File: src/rtl/mem_bus_arbiter.sv
// Two-port memory bus arbiter with programmable wait states and ROM write protection.
// Define ARB_ROUND_ROBIN_EN for round-robin tie breaking; otherwise port 0 has fixed priority.
module mem_bus_arbiter #(
  parameter int unsigned WAIT_STATES = 1,
  parameter logic [15:0] ROM_LIMIT   = 16'h0100
) (
  input  logic        clk,
  input  logic        reset_n,
  input  logic        p0_req,
  input  logic        p0_we,
  input  logic [15:0] p0_addr,
  input  logic [7:0]  p0_wdata,
  output logic        p0_ack,
  output logic [7:0]  p0_rdata,
  output logic        p0_err,
  input  logic        p1_req,
  input  logic        p1_we,
  input  logic [15:0] p1_addr,
  input  logic [7:0]  p1_wdata,
  output logic        p1_ack,
  output logic [7:0]  p1_rdata,
  output logic        p1_err,
  output logic [15:0] mem_addr,
  output logic [7:0]  mem_wdata,
  input  logic [7:0]  mem_rdata,
  output logic        mem_read,
  output logic        mem_write,
  output logic        busy,
  output logic        owner
);

  typedef enum logic [1:0] {IDLE, ACCESS, DONE} state_t;

  localparam logic [2:0] WAIT_INIT = 3'(WAIT_STATES);

  state_t      state_q, state_d;
  logic        grant_q, grant_d;
  logic        we_q, we_d;
  logic [15:0] addr_q, addr_d;
  logic [7:0]  wdata_q, wdata_d;
  logic [2:0]  waitCnt_q, waitCnt_d;
  logic        errPend_q, errPend_d;
  logic [7:0]  rdata0_q, rdata0_d;
  logic [7:0]  rdata1_q, rdata1_d;
  logic        pick;

  // grant_q doubles as the last-grant pointer for round-robin tie breaking
`ifdef ARB_ROUND_ROBIN_EN
  assign pick = (p0_req && p1_req) ? ~grant_q : ~p0_req;
`else
  assign pick = ~p0_req;
`endif

  always_ff @(posedge clk) begin
    if (!reset_n) begin
      state_q   <= IDLE;
      grant_q   <= 1'b1;
      we_q      <= 1'b0;
      addr_q    <= '0;
      wdata_q   <= '0;
      waitCnt_q <= '0;
      errPend_q <= 1'b0;
      rdata0_q  <= '0;
      rdata1_q  <= '0;
    end else begin
      state_q   <= state_d;
      grant_q   <= grant_d;
      we_q      <= we_d;
      addr_q    <= addr_d;
      wdata_q   <= wdata_d;
      waitCnt_q <= waitCnt_d;
      errPend_q <= errPend_d;
      rdata0_q  <= rdata0_d;
      rdata1_q  <= rdata1_d;
    end
  end

  always_comb begin
    state_d   = state_q;
    grant_d   = grant_q;
    we_d      = we_q;
    addr_d    = addr_q;
    wdata_d   = wdata_q;
    waitCnt_d = waitCnt_q;
    errPend_d = errPend_q;
    rdata0_d  = rdata0_q;
    rdata1_d  = rdata1_q;
    case (state_q)
      IDLE: begin
        if (p0_req || p1_req) begin
          grant_d   = pick;
          we_d      = pick ? p1_we    : p0_we;
          addr_d    = pick ? p1_addr  : p0_addr;
          wdata_d   = pick ? p1_wdata : p0_wdata;
          waitCnt_d = WAIT_INIT;
          errPend_d = we_d && (addr_d < ROM_LIMIT);
          state_d   = ACCESS;
        end
      end
      ACCESS: begin
        if (waitCnt_q == 3'd0) begin
          state_d = DONE;
          if (!we_q) begin
            if (grant_q) rdata1_d = mem_rdata;
            else         rdata0_d = mem_rdata;
          end
        end else begin
          waitCnt_d = waitCnt_q - 3'd1;
        end
      end
      DONE:    state_d = IDLE;
      default: state_d = IDLE;
    endcase
  end

  // A rejected ROM write still runs its wait states, just without a strobe
  always_comb begin
    mem_addr  = addr_q;
    mem_wdata = wdata_q;
    mem_read  = (state_q == ACCESS) && !we_q;
    mem_write = (state_q == ACCESS) && we_q && !errPend_q;
    busy      = (state_q != IDLE);
    owner     = grant_q;
    p0_ack    = (state_q == DONE) && !grant_q;
    p1_ack    = (state_q == DONE) && grant_q;
    p0_err    = p0_ack && errPend_q;
    p1_err    = p1_ack && errPend_q;
    p0_rdata  = rdata0_q;
    p1_rdata  = rdata1_q;
  end

endmodule

File: config.mk
export PLATFORM = ihp-sg13g2
export DESIGN_NAME = mem_bus_arbiter
export DESIGN_NICKNAME = d
export VERILOG_FILES = /design/src/rtl/mem_bus_arbiter.sv
export SDC_FILE = /design/constraint.sdc
export NUM_CORES = 1
export LEC_CHECK = 0
export BUFFER_PORTS_ARGS = -buffer_cell sg13g2_buf_2
export CAP_MARGIN = 5
export CORE_AREA = 18 18 133 136
export DETAILED_ROUTE_END_ITERATION = 16
export DIE_AREA = 0 0 151 154
export MAX_ROUTING_LAYER = Metal4
export PLACE_DENSITY_LB_ADDON = 0.1
export REMOVE_ABC_BUFFERS = 1
export SLEW_MARGIN = 20
export SYNTH_ARGS = -nofsm -noshare
export SYNTH_HDL_FRONTEND = slang
export SYNTH_SLANG_ARGS = --single-unit
File: constraint.sdc
create_clock -name clk -period 3.8 [get_ports clk]
set_clock_uncertainty 0.1 [all_clocks]
set_input_delay 0 -clock clk [delete_from_list [all_inputs] [get_ports clk]]
set_output_delay 0 -clock clk [all_outputs]
set_load 0.02 [all_outputs]
Word-level counts from Yosys, hierarchy flattened:

Cells that the tools add are included.

* add/sub/neg operators: 1
* order comparisons: 1
* eq/ne operators: 5
* mux-type cells: 9
* bitwise logic cells: 3
* reduce and logical (&&, ||, !) cells: 21

Operator list (number)
* 16-bit by 9-bit less-than comparator with 1-bit output, second input constant: 1
* 16-bit two-way mux: 1
* 1-bit logical AND: 8
* 8-bit two-way mux: 1
* 4-bit AND reduction: 2
* 3-bit two-way mux: 2
* 2-bit inequality test, second input constant: 3
* 3-bit one-hot mux with 2 select lines: 1
* 2-bit two-way mux: 2
* 2-bit one-hot mux with 2 select lines: 1
* 2-bit AND reduction: 2
* 2-bit nonzero test: 2
* 1-bit zero test: 3
* 3-bit zero test: 1
* 1-bit NOT: 3
* 3-bit AND reduction: 1
* 3-bit by 1-bit subtractor with 3-bit output, second input constant: 1
* 2-bit by 1-bit equality test with 1-bit output, second input constant: 1
* 2-bit equality test, second input constant: 1
* 2-bit zero test: 1
* 1-bit logical OR: 1
* 1-bit two-way mux: 1

* register bits after elaboration: 48
* input bits: 62
* output and inout port bits: 48
* word-level logic and storage cells: 49

Longest topological paths before layout:

Gate-level depths: netlist of run 1.

* depth in word-level cells: 3
* mapped depth: 6
* gate-level depth less buffers: 4

Least setup slack after synthesis of run 1:

No wires, ideal clock.

* path kind: register to register
* start point: register state_q[1]
* end point: register rdata0_q[0], in the netlist p0_rdata[0]
* setup time: 122 ps
* data arrival time: 1016 ps
* data required time: 3578 ps
* slack: 2562 ps
* stages on the path, launching flop included: 5
* period minus slack after synthesis: 1238 ps
* cell sequence: dfrbpq_1 nand2b_2 or3_1 nor4_2 mux2_1

* longest elaborated chain between the ends: 2

Ends and longest elaborated chain
* from (decl): line 36 `state_t state_q, state_d;`
* from (signal assigned): line 66 `state_q <= state_d;`
* 2-bit by 1-bit equality test with 1-bit output: line 88 `case (state_q)`
* 4-bit AND reduction (no source line)
* to (signal assigned): line 73 `rdata0_q <= rdata0_d;`
* to (decl): line 43 `logic [7:0] rdata0_q, rdata0_d;`

Every way passes these cells.
A chain may end at the register's enable or synchronous reset.

Final worst setup path of run 1:

* start point: input p1_addr[13]
* end point: register errPend_q

* longest elaborated chain between the ends: 3

Ends and longest elaborated chain
* from (decl): line 18 `input logic [15:0] p1_addr,`
* 16-bit two-way mux: line 93 `addr_d = pick ? p1_addr : p0_addr;`
* 16-bit by 9-bit less-than comparator with 1-bit output: line 96 `errPend_d = we_d && (addr_d < ROM_LIMIT);`
* 1-bit logical AND: line 96
* to (signal assigned): line 72 `errPend_q <= errPend_d;`
* to (decl): line 42 `logic errPend_q, errPend_d;`

Every way passes these cells.

==> results of run 1 <==
placed cells by master, fill, tap and decap left out, drive strengths merged:
master / n
and3: 1
nand2b: 2
dfrbpq: 48
nor3: 30
tiehi: 48
nor2: 29
nor4: 5
and2: 30
nand2: 1
inv: 6
a21oi: 4
a22oi: 1
or2: 3
nand3: 2
dlygate4sd3: 63
or3: 1
and4: 1
a21o: 1
nor2b: 26
o21ai: 5
mux2: 41
buf: 136
power groups by stage:
stage	combinational (W)	clock (W)	sequential (W)
floorplan	0.000100	0	0.000780
global placement	0.000199	0	0.000762
detailed placement	0.000201	0	0.000762
CTS	0.000247	0.000205	0.000753
global route	0.000269	0.000223	0.000756
finish	0.000245	0.000195	0.000752
path summary, 6_finish.rpt:
kind	from	end	cells after the start
max	p1_addr[13]	errPend_q	8
min	reset_n	mem_wdata[5]	3
max reg2reg	state_q[1]	p1_rdata[6]	5
min reg2reg	mem_addr[13]	mem_addr[13]	2
registers in the layout (all words and copies together), names as in the netlist:
| register | flops |
|---|---|
| p1_rdata | 8 |
| p0_rdata | 8 |
| mem_wdata | 8 |
| owner | 1 |
| mem_addr | 16 |
| we_q | 1 |
| waitCnt_q | 3 |
| errPend_q | 1 |
| state_q | 2 |
kinds of logic (layout without fill, tap and decap cells):
group	Yosys count	in the layout
and+or+nand+nor	131	131
buffers and inverters	21	205
AOI/OAI and AO/OA	11	11
DFF	48	48
other	1	48
muxes	41	41
layer usage:
metal	global-route usage [%]	vias up
Metal1	-	1303
Metal2	14.6	994
Metal3	10.5	20
Metal5	-	-
Metal4	0	0
final cells by class:
class | instances | area [um^2]
clock buffers | 9 | 131
fillers | 767 | 5980
inverters | 6 | 32.7
multi-input cells | 183 | 2020
flip-flops and latches | 48 | 2350
tie cells | 48 | 348
repair buffers | 190 | 2150
worst max-delay path, delay by kind of cell:
kind                   cells  cell delay, ns
AO/OA/AOI/OAI              2            0.13
AND/OR/NAND/NOR            1            0.09
buffers and inverters      5            1.62
metrics by stage:
| step | instances | total power [W] | instance area, um^2 | worst slack (ns) | utilization (%) |
|---|---|---|---|---|---|
| floorplan | 285 | 0.000880 | 4750 | 2.11 | - |
| global placement | 412 | 0.000961 | 5870 | 2.32 | 45.1 |
| detailed placement | 412 | 0.000963 | 5870 | 2.32 | 45.1 |
| CTS | 484 | 0.00120 | 7030 | 1.99 | 54.1 |
| global route | 484 | 0.00125 | 7030 | 1.89 | 54.1 |
| finish | 484 | 0.00119 | 7030 | 1.97 | 54.1 |
==> reports/qor.csv, run 1 <==
stage;metric;value;unit
clock_network;cts_max_level;3;
power_and_ir_drop;p_seq_share;63.1;%
setup_path;cp_common_cell;dlygate4sd3_1;
setup_path;crit_chain;dlygate4sd3_1 -> buf_2 -> nor3_1 -> dlygate4sd3_1 -> o21ai_1 -> dlygate4sd3_1 -> o21ai_1 -> dlygate4sd3_1;
sta;hold_viol_final;0;
logic_synthesis;synth-xor-area-share;0;%
routing;wl_metal4;105;um
logic_synthesis;syn_area;0.00452;mm^2
floorplanning;fp.dieH;154;um
routing;route.detailed.wl_per_inst;21.9;um
logic_synthesis;yosysWarningCount;1;
logic_synthesis;synth.distinct_cells;23;
power_and_ir_drop;switching_share;19.4;%
global_route;grt_max_degree;9;
setup_path;start_kind;primary input;
power_and_ir_drop;p_comb_share;20.5;%
floorplanning;rows;30;
logic_synthesis;synth-compound-area-share;2.33;%
floorplanning;well_tap_count;0;
power_and_ir_drop;clkPwrFrac;16.4;%
clock_network;ctsResizeCount;0;
final_layout;layout.nets;548;
power_and_ir_drop;leakagePower;415;nW
routing;metal3_length;4920;um
job;maxCapViolCount;0;
power_and_ir_drop;p_switching;0.000232;W
routing;drt_iter0_markers;92;
final_layout;num_antenna_cells;0;
clock_network;clock_latency;0.23;ns
logic_synthesis;synth.most_common_cell;dfrbpq_1;
setup_path;crit_required;3.81;ns
sta;timing.hold.ws;0.0133;ns
routing;wl_metal2;5560;um
routing;totalWireLength;10600;um
floorplanning;initial_core_util;34.8;%
logic_synthesis;syn-instance-count;253;
global_route;grt_pass1_wl;16300;um
sta;maxSlewHeadroom;78.0;%
power_and_ir_drop;p_int;0.000960;W
logic_synthesis;post-synth-top-area-cell;dfrbpq_1;
logic_synthesis;synth.avg_cell_area;17.9;um^2
sta;fin_setup_tns;0;ns
setup_path;critical-path-slowest-cell;dlygate4sd3_1;
sta;rsz0062_at_grt;false;
clock_network;postCtsSetupRepairBufs;0;
logic_synthesis;synth_ff_type;dfrbpq_1;
sta;final-setup-viol-count;0;
placement;hpwl;8220;um
setup_path;path_class;primary input to register;
routing;num_vias;2317;
setup_path;arrival;1.84;ns
logic_synthesis;synthTopCellsByCount;dfrbpq_1 (48), mux2_1 (41), and2_1 (30), nor3_1 (30), nor2_1 (29);
power_and_ir_drop;powerDensity;170;mW/mm^2
setup_path;worstSetupEndpointType;register;
final_layout;syn_to_final_growth;55.5;%
routing;antenna_left;0;
global_route;grt_pass1_vias;2583;
logic_synthesis;synth_comb_area_leader;simple AND/OR/NAND/NOR gates;
floorplanning;core_area;0.0130;mm^2
placement;portBuffers;109;
logic_synthesis;synth-seq-cells;48;
outcome;outcome;finished, final reports clean;
global_route;grtUsageTotal;8.53;%
setup_path;cpPeakStageDelay;0.40;ns
logic_synthesis;synth_mux_area_share;16.5;%
sta;fmax;547;MHz
clock_network;clkTransAtPathRegs;0.05;ns
clock_network;clock_sinks;48;
routing;viasPerCell;4.79;
clock_network;cts.hold.buffers_added;63;
sta;fin_crit_sh;48.1;%
logic_synthesis;synthSimpleGateAreaFrac;25.9;%
sta;min_period;1.83;ns
clock_network;cts_buffers;9;
clock_network;cts_tree;done;
floorplanning;die_x;151;um
routing;top_layer_used;Metal4;
placement;gp_congestion;0.687;
routing;drc;0;
setup_path;reg2reg_slack;2.03;ns
global_route;antenna_found_initial;0;
logic_synthesis;yosysSeqAreaShare;52.0;%
final_layout;layout-drive-gt1-share;24.8;%
clock_network;root_buffer;buf_4;
floorplanning;pin_count;110;
power_and_ir_drop;max-vdd-ir-drop;0.00209;V
sta;worstMarginPinSlew;0.552;ns
floorplanning;fp.dieArea;0.0233;mm^2
sta;drv_fanout;0;
logic_synthesis;netlist.area_leader.share;52.0;%
sta;slew_violations;0;
logic_synthesis;ys_top_cells_by_area;dfrbpq_1 (52%), mux2_1 (16%), and2_1 (6.0%);
clock_network;ctsLongestPathBuffers;2;
routing;firstDrtPassIters;4;
hold_path;hp-class;primary input to register;
global_route;grt_overflow;0;
setup_path;path_max_fanout;2;
Note: power is estimated with default switching activity, not from simulation.
==> run 2: changes to the inputs <==
Settings changed: ABC_AREA set to 1, CORE_AREA 18 18 133 136 to 18 18 130 133, DIE_AREA 0 0 151 154 to 0 0 148 151.
Clock period 3.8 ns to 1.85 ns, I/O delays scaled along.
==> reports/qor.csv, run 2 <==
stage;metric;value;unit;change
setup_path;crit_start;p0_req;;
global_route;grt_pass1_wl;16100;um;-1.1%
sta;final-setup-viol-count;0;;unchanged
global_route;antenna_found_initial;0;;unchanged
routing;viasPerCell;4.70;;-1.7%
sta;fin_setup_tns;0;ns;unchanged
floorplanning;well_tap_count;0;;unchanged
routing;num_vias;2418;;+4.4%
final_layout;multi_input_area;0.00171;mm^2;-15%
sta;fin_crit_sh;73.4;%;
floorplanning;die_x;148;um;-2.0%
placement;hpwl;7970;um;-3.1%
sta;maxSlewHeadroom;92.3;%;+14 points
setup_path;cp-endpoint;mem_addr[4];;
logic_synthesis;post-synth-top-area-cell;dfrbpq_1;;
final_layout;final_cell_mix;buf_2 (110), dlygate4sd3_1 (60), dfrbpq_1 (48), tiehi (48), nor2_1 (47);;
sta;min_period;1.36;ns;
setup_path;r2r_start;state_q[0];;
power_and_ir_drop;p_int;0.00194;W;+100%
clock_network;clock_sinks;48;;unchanged
sta;slew_violations;0;;unchanged
placement;portBuffers;109;;unchanged
clock_network;clock_latency;0.22;ns;about the same
logic_synthesis;syn_area;0.00431;mm^2;-4.8%
sta;worstMarginPinSlew;0.194;ns;-0.359 ns
job;maxCapViolCount;0;;unchanged
final_layout;n_fill_cell;749;;-2.3%
global_route;grt_pass1_vias;2588;;+0.19%
setup_path;crit_required;1.85;ns;-1.96 ns
routing;route.detailed.wl_per_inst;20.1;um;-7.9%
routing;drt_iter0_markers;125;;+36%
power_and_ir_drop;p_switching;0.000493;W;+110%
clock_network;clkTransAtPathRegs;0.05;ns;about the same
clock_network;cts_tree;done;;
logic_synthesis;netlist.area_leader.share;54.6;%;+2.6 points
floorplanning;pin_count;110;;unchanged
logic_synthesis;synthTopCellsByCount;dfrbpq_1 (48), nor2_1 (47), a21oi_1 (46), o21ai_1 (26), nand2_1 (25);;
setup_path;rr_endpoint;mem_addr[14];;
setup_path;worstSetupEndpointType;register;;
power_and_ir_drop;clkPwrFrac;16.1;%;-0.3 points
power_and_ir_drop;leakagePower;403;nW;-2.8%
clock_network;ctsResizeCount;0;;unchanged
setup_path;reg2reg_slack;0.66;ns;-1.37 ns
logic_synthesis;synth.most_common_cell;dfrbpq_1;;
floorplanning;rows;30;;unchanged
floorplanning;core_area;0.0126;mm^2;-2.9%
global_route;grt.busiest_layer;Metal2;;
global_route;grtUsageTotal;9.17;%;+0.65 points
routing;drc;0;;unchanged
power_and_ir_drop;max-vdd-ir-drop;0.00347;V;+66%
power_and_ir_drop;powerDensity;358;mW/mm^2;+110%
logic_synthesis;synth.avg_cell_area;15.4;um^2;-14%
final_layout;syn_to_final_growth;57.9;%;
final_layout;stdcell_area;0.00680;mm^2;-3.3%
global_route;gr-usage-metal4;0;%;unchanged
setup_path;worstRegToRegCells;6;;+1
sta;drv_fanout;0;;unchanged
logic_synthesis;synth_ff_type;dfrbpq_1;;
sta;rsz0062_at_grt;false;;
logic_synthesis;yosysWarningCount;1;;unchanged
routing;totalWireLength;10400;um;-2.2%
global_route;gr-usage-metal3;9.99;%;-0.51 points
final_layout;layout-drive-gt1-share;26.3;%;+1.5 points
power_and_ir_drop;p_seq_share;64.1;%;+1.0 points
logic_synthesis;synth.distinct_cells;20;;-13%
setup_path;start_kind;primary input;;
placement;placed_area;0.00569;mm^2;-3.1%
clock_network;ctsLongestPathBuffers;2;;unchanged
clock_network;cts_max_level;3;;unchanged
logic_synthesis;synth-seq-cells;48;;unchanged
logic_synthesis;syn-instance-count;280;;+11%
global_route;grt_overflow;0;;unchanged
logic_synthesis;ys_top_cells_by_area;dfrbpq_1 (55%), a21oi_1 (9.7%), nor2_1 (7.9%);;
clock_network;cts_buffers;9;;unchanged
placement;dp_worst_setup_slack;0.653;ns;-1.67 ns
sta;fin_ws;0.493;ns;-1.48 ns
setup_path;arrival;1.35;ns;-0.49 ns
floorplanning;fp.dieArea;0.0223;mm^2;-3.9%
sta;fmax;737;MHz;
hold_path;hp-class;primary input to register;;
global_route;grt_max_degree;9;;unchanged
setup_path;path_class;primary input to register;;
floorplanning;fp.dieH;151;um;-1.9%
power_and_ir_drop;p_comb_share;19.8;%;-0.7 points
outcome;outcome;finished, final reports clean;;
setup_path;path_max_fanout;8;;+6
routing;antenna_left;0;;unchanged
final_layout;layout.nets;578;;+5.5%
global_route;metal2_usage;17.2;%;+2.6 points
power_and_ir_drop;switching_share;20.2;%;+0.82 points
final_layout;largest_reg_flops;16;;unchanged
routing;firstDrtPassIters;4;;unchanged
sta;hold_viol_final;0;;unchanged
floorplanning;initial_core_util;34.1;%;-0.66 points
clock_network;root_buffer;buf_4;;
final_layout;layout_commonest_cell;buf_2;;
final_layout;seq_area;0.00235;mm^2;unchanged
placement;gp_congestion;0.672;;-2.1%
logic_synthesis;yosysSeqAreaShare;54.6;%;+2.6 points
final_layout;num_antenna_cells;0;;unchanged
run 2: worst min-delay path by stage:
stage,slack (ns),endpoint,cells past startpoint,from
after floorplan,-0.02,owner,1,p0_req
after global placement,0.1,p0_rdata[5],3,mem_rdata[5]
after detailed placement,0.10,p0_rdata[5],3,mem_rdata[5]
after CTS,0.03,errPend_q,7,p1_addr[15]
after global routing,0.06,errPend_q,7,p1_addr[9]
final,0.06,errPend_q,8,p1_addr[13]
run 2: power groups by stage:
stage	Sequential (W)	Combinational, W	Clock, W
after floorplan	0.00162	0.000159	0
after global placement	0.00158	0.000391	0
after detailed placement	0.00158	0.000395	0
after CTS	0.00156	0.000486	0.000414
after global routing	0.00157	0.000537	0.000451
final	0.00156	0.000483	0.000391
run 2: metal layers:
metal	vias to the layer above	routed length, um
Metal5	-	0
Metal3	23	4460
Metal2	1017	5770
Metal1	1378	-
Metal4	0	127
run 2: area by class of cell:
class                           instances  area share [%]
Inverter                               19            1.76
Sequential cell                        48            34.6
Timing Repair Buffer                  192            31.4
Multi-Input combinational cell        198            25.2
Clock buffer                            9            1.92
Tie cell                               48            5.12
run 2: per-stage QoR:
| step | hold slack [ns] | utilization (%) | total power, W | cells |
|---|---|---|---|---|
| 6_report | 0.0564 | 53.9 | 0.00244 | 514 |
| 5_1_grt | 0.0648 | 53.9 | 0.00256 | 514 |
| 4_1_cts | 0.0320 | 53.9 | 0.00246 | 514 |
| 3_5_place_dp | 0.101 | 45.1 | 0.00198 | 445 |
| 3_3_place_gp | 0.0979 | 45.1 | 0.00197 | 445 |
| 2_1_floorplan | -0.0174 | - | 0.00178 | 313 |
run 2: what timing repair did:
action | 4_1_cts | 5_1_grt
hold endpoints to repair | 43 | 0
hold buffers | 60 | 0
setup endpoints to repair | 0 | 0
setup buffers | 0 | 0
run 2: critical path, stage by stage:
cell,delay [ns]
buf_2,0.06
buf_1,0.15
buf_1,0.18
buf_1,0.18
buf_1,0.19
nor2b_1,0.07
a21oi_1,0.07
dlygate4sd3_1,0.38
a21oi_1,0.07
run 2: kinds of logic (layout without fill, tap and decap cells):
group / after synthesis / count (layout) / share of synthesized area, %
compound gates: 72 / 72 / 15.2
other cells: 1 / 48 / 0.169
buf+inv: 33 / 220 / 5.44
flops: 48 / 48 / 54.6
simple gates: 126 / 126 / 24.6
==> run 3: changes to the inputs <==
Clock period 1.85 ns to 1.24 ns, I/O delays scaled along.
==> reports/qor.csv, run 3 (same netlist as run 2, synthesis figures left out) <==
stage;metric;value;unit;change
outcome;outcome;finished, final reports clean;;
floorplanning;core_area;0.0126;mm^2;unchanged
setup_path;crit_chain;nor2_1 -> nand2_2 -> buf_2 -> buf_1 -> nor2_1 -> a21oi_1 -> nor2_1;;
routing;firstDrtPassIters;4;;unchanged
hold_path;hold_path_end;mem_addr[14];;
clock_network;cts_max_level;3;;unchanged
final_layout;layout-drive-gt1-share;26.6;%;+0.30 points
routing;totalWireLength;10600;um;+2.1%
setup_path;cpPeakStageDelay;0.21;ns;-0.17 ns
setup_path;rr_endpoint;mem_addr[8];;
placement;gp_congestion;0.669;;-0.49%
final_layout;stdcell_area;0.00673;mm^2;-0.99%
routing;antenna_left;0;;unchanged
setup_path;path_class;register to register;;
hold_path;hp-start;p1_addr[14];;
clock_network;cts_buffers;9;;unchanged
global_route;grt_pass1_wl;16100;um;-0.18%
setup_path;path_max_fanout;8;;unchanged
setup_path;worstSetupEndpointType;register;;
routing;num_vias;2390;;-1.2%
sta;fmax;891;MHz;
placement;hpwl;8140;um;+2.1%
setup_path;critical-path-slowest-cell;dfrbpq_1;;
clock_network;root_buffer;buf_4;;
global_route;grtUsageTotal;9.13;%;-0.045 points
job;maxCapViolCount;0;;unchanged
floorplanning;fp.dieArea;0.0223;mm^2;unchanged
power_and_ir_drop;max-vdd-ir-drop;0.00634;V;+82%
placement;portBuffers;109;;unchanged
final_layout;final_cell_mix;buf_2 (111), dlygate4sd3_1 (54), dfrbpq_1 (48), tiehi (48), nor2_1 (47);;
routing;drt_iter0_markers;93;;-26%
routing;viasPerCell;4.67;;-0.77%
global_route;antenna_found_initial;0;;unchanged
floorplanning;pin_count;110;;unchanged
power_and_ir_drop;powerDensity;540;mW/mm^2;+51%
clock_network;clock_latency;0.23;ns;about the same
power_and_ir_drop;leakagePower;412;nW;+2.1%
sta;drv_fanout;0;;unchanged
setup_path;worstRegToRegCells;7;;+1
final_layout;num_antenna_cells;0;;unchanged
clock_network;clkTransAtPathRegs;0.05;ns;about the same
setup_path;start_kind;register;;
setup_path;crit_buf_inv;2;;-4
sta;hold_viol_final;0;;unchanged
final_layout;n_fill_cell;737;;-1.6%
floorplanning;rows;30;;unchanged
setup_path;critical_path.top_delay_family;simple AND/OR/NAND/NOR gates;;
setup_path;cp_common_cell;nor2_1;;
routing;drc;0;;unchanged
final_layout;layout.nets;576;;-0.35%
floorplanning;fp.dieH;151;um;unchanged
sta;worstMarginPinSlew;0.189;ns;-0.00506 ns
floorplanning;initial_core_util;34.1;%;unchanged
routing;route.detailed.wl_per_inst;20.7;um;+2.5%
sta;slew_violations;0;;unchanged
sta;final-setup-viol-count;0;;unchanged
floorplanning;well_tap_count;0;;unchanged
hold_path;hp-class;primary input to register;;
sta;fin_setup_tns;0;ns;unchanged
clock_network;cts_tree;done;;
clock_network;ctsLongestPathBuffers;2;;unchanged
global_route;grt_max_degree;9;;unchanged
setup_path;crit_required;1.25;ns;-0.60 ns
global_route;grt_pass1_vias;2530;;-2.2%
floorplanning;die_x;148;um;unchanged
global_route;grt_overflow;0;;unchanged
sta;min_period;1.12;ns;
setup_path;r2r_start;state_q[0];;
clock_network;clock_sinks;48;;unchanged
placement;placed_area;0.00572;mm^2;+0.51%
setup_path;arrival;1.13;ns;-0.22 ns
final_layout;layout_commonest_cell;buf_2;;
setup_path;reg2reg_slack;0.12;ns;-0.54 ns
final_layout;largest_reg_flops;16;;unchanged
sta;fin_crit_sh;90.5;%;
sta;rsz0062_at_grt;false;;
hold_path;hold_depth;5;;-3
final_layout;syn_to_final_growth;56.4;%;
sta;maxSlewHeadroom;92.5;%;+0.20 points
## run 3: worst min-delay path: cells and delay by family
family / cells / cell delay (ns)
buffers and inverters: 1 / 0.06
and+or+nand+nor: 2 / 0.10
AOI/OAI and AO/OA: 2 / 0.15
## run 3: area by class of cell
class | count | area (um^2) | area share [%]
Multi-Input combinational cell | 198 | 1710 | 25.4
Clock buffer | 9 | 131 | 1.94
Tie cell | 48 | 348 | 5.17
Sequential cell | 48 | 2350 | 34.9
Timing Repair Buffer | 190 | 2070 | 30.7
Inverter | 19 | 120 | 1.78
## run 3: how the worst max path moves through the flow
stage	start	slack, ns	to	cells after the start
after floorplan	state_q[0]	0.1	mem_addr[0]	5
after global placement	waitCnt_q[0]	0.18	p0_rdata[1]	8
after detailed placement	state_q[0]	0.14	mem_addr[8]	7
after CTS	state_q[0]	0.12	mem_addr[8]	7
after global routing	state_q[0]	0.003	mem_addr[8]	7
final	state_q[0]	0.12	mem_addr[8]	7
## run 3: stage by stage
stage | total power [W] | hold slack, ns | setup WS [ns] | std cells | utilization [%]
after floorplan | 0.00266 | -0.0174 | 0.0964 | 313 | -
after CTS | 0.00367 | 0.00102 | 0.116 | 512 | 53.3
after detailed placement | 0.00295 | 0.100 | 0.137 | 449 | 45.3
final | 0.00364 | 0.00654 | 0.118 | 512 | 53.3
after global placement | 0.00294 | 0.100 | 0.176 | 449 | 45.3
after global routing | 0.00382 | 0.0150 | 0.00329 | 512 | 53.3
## run 3: repair_timing
| action | 4_1_cts | 5_1_grt |
|---|---|---|
| gates resized for setup | 0 | 1 |
| hold buffers | 54 | 0 |
| setup buffers | 0 | 0 |
| endpoints found under the hold margin | 45 | 0 |
| endpoints found under the setup margin | 0 | 2 |
## run 3: layer usage
metal   vias up  track usage, %  routed length [um]
Metal4        0               0                  55
Metal2     1003            17.6                6130
Metal1     1373               -                   -
Metal5        -               -                   0
Metal3       14            9.64                4390
## run 3: report_power, final
| part | total (W) | switching [W] | internal (W) |
|---|---|---|---|
| sequential | 0.00233 | 0.0000530 | 0.00228 |
| combinational | 0.000715 | 0.000368 | 0.000347 |
| clock | 0.000591 | 0.000324 | 0.000267 |
| total | 0.00364 | 0.000745 | 0.00289 |
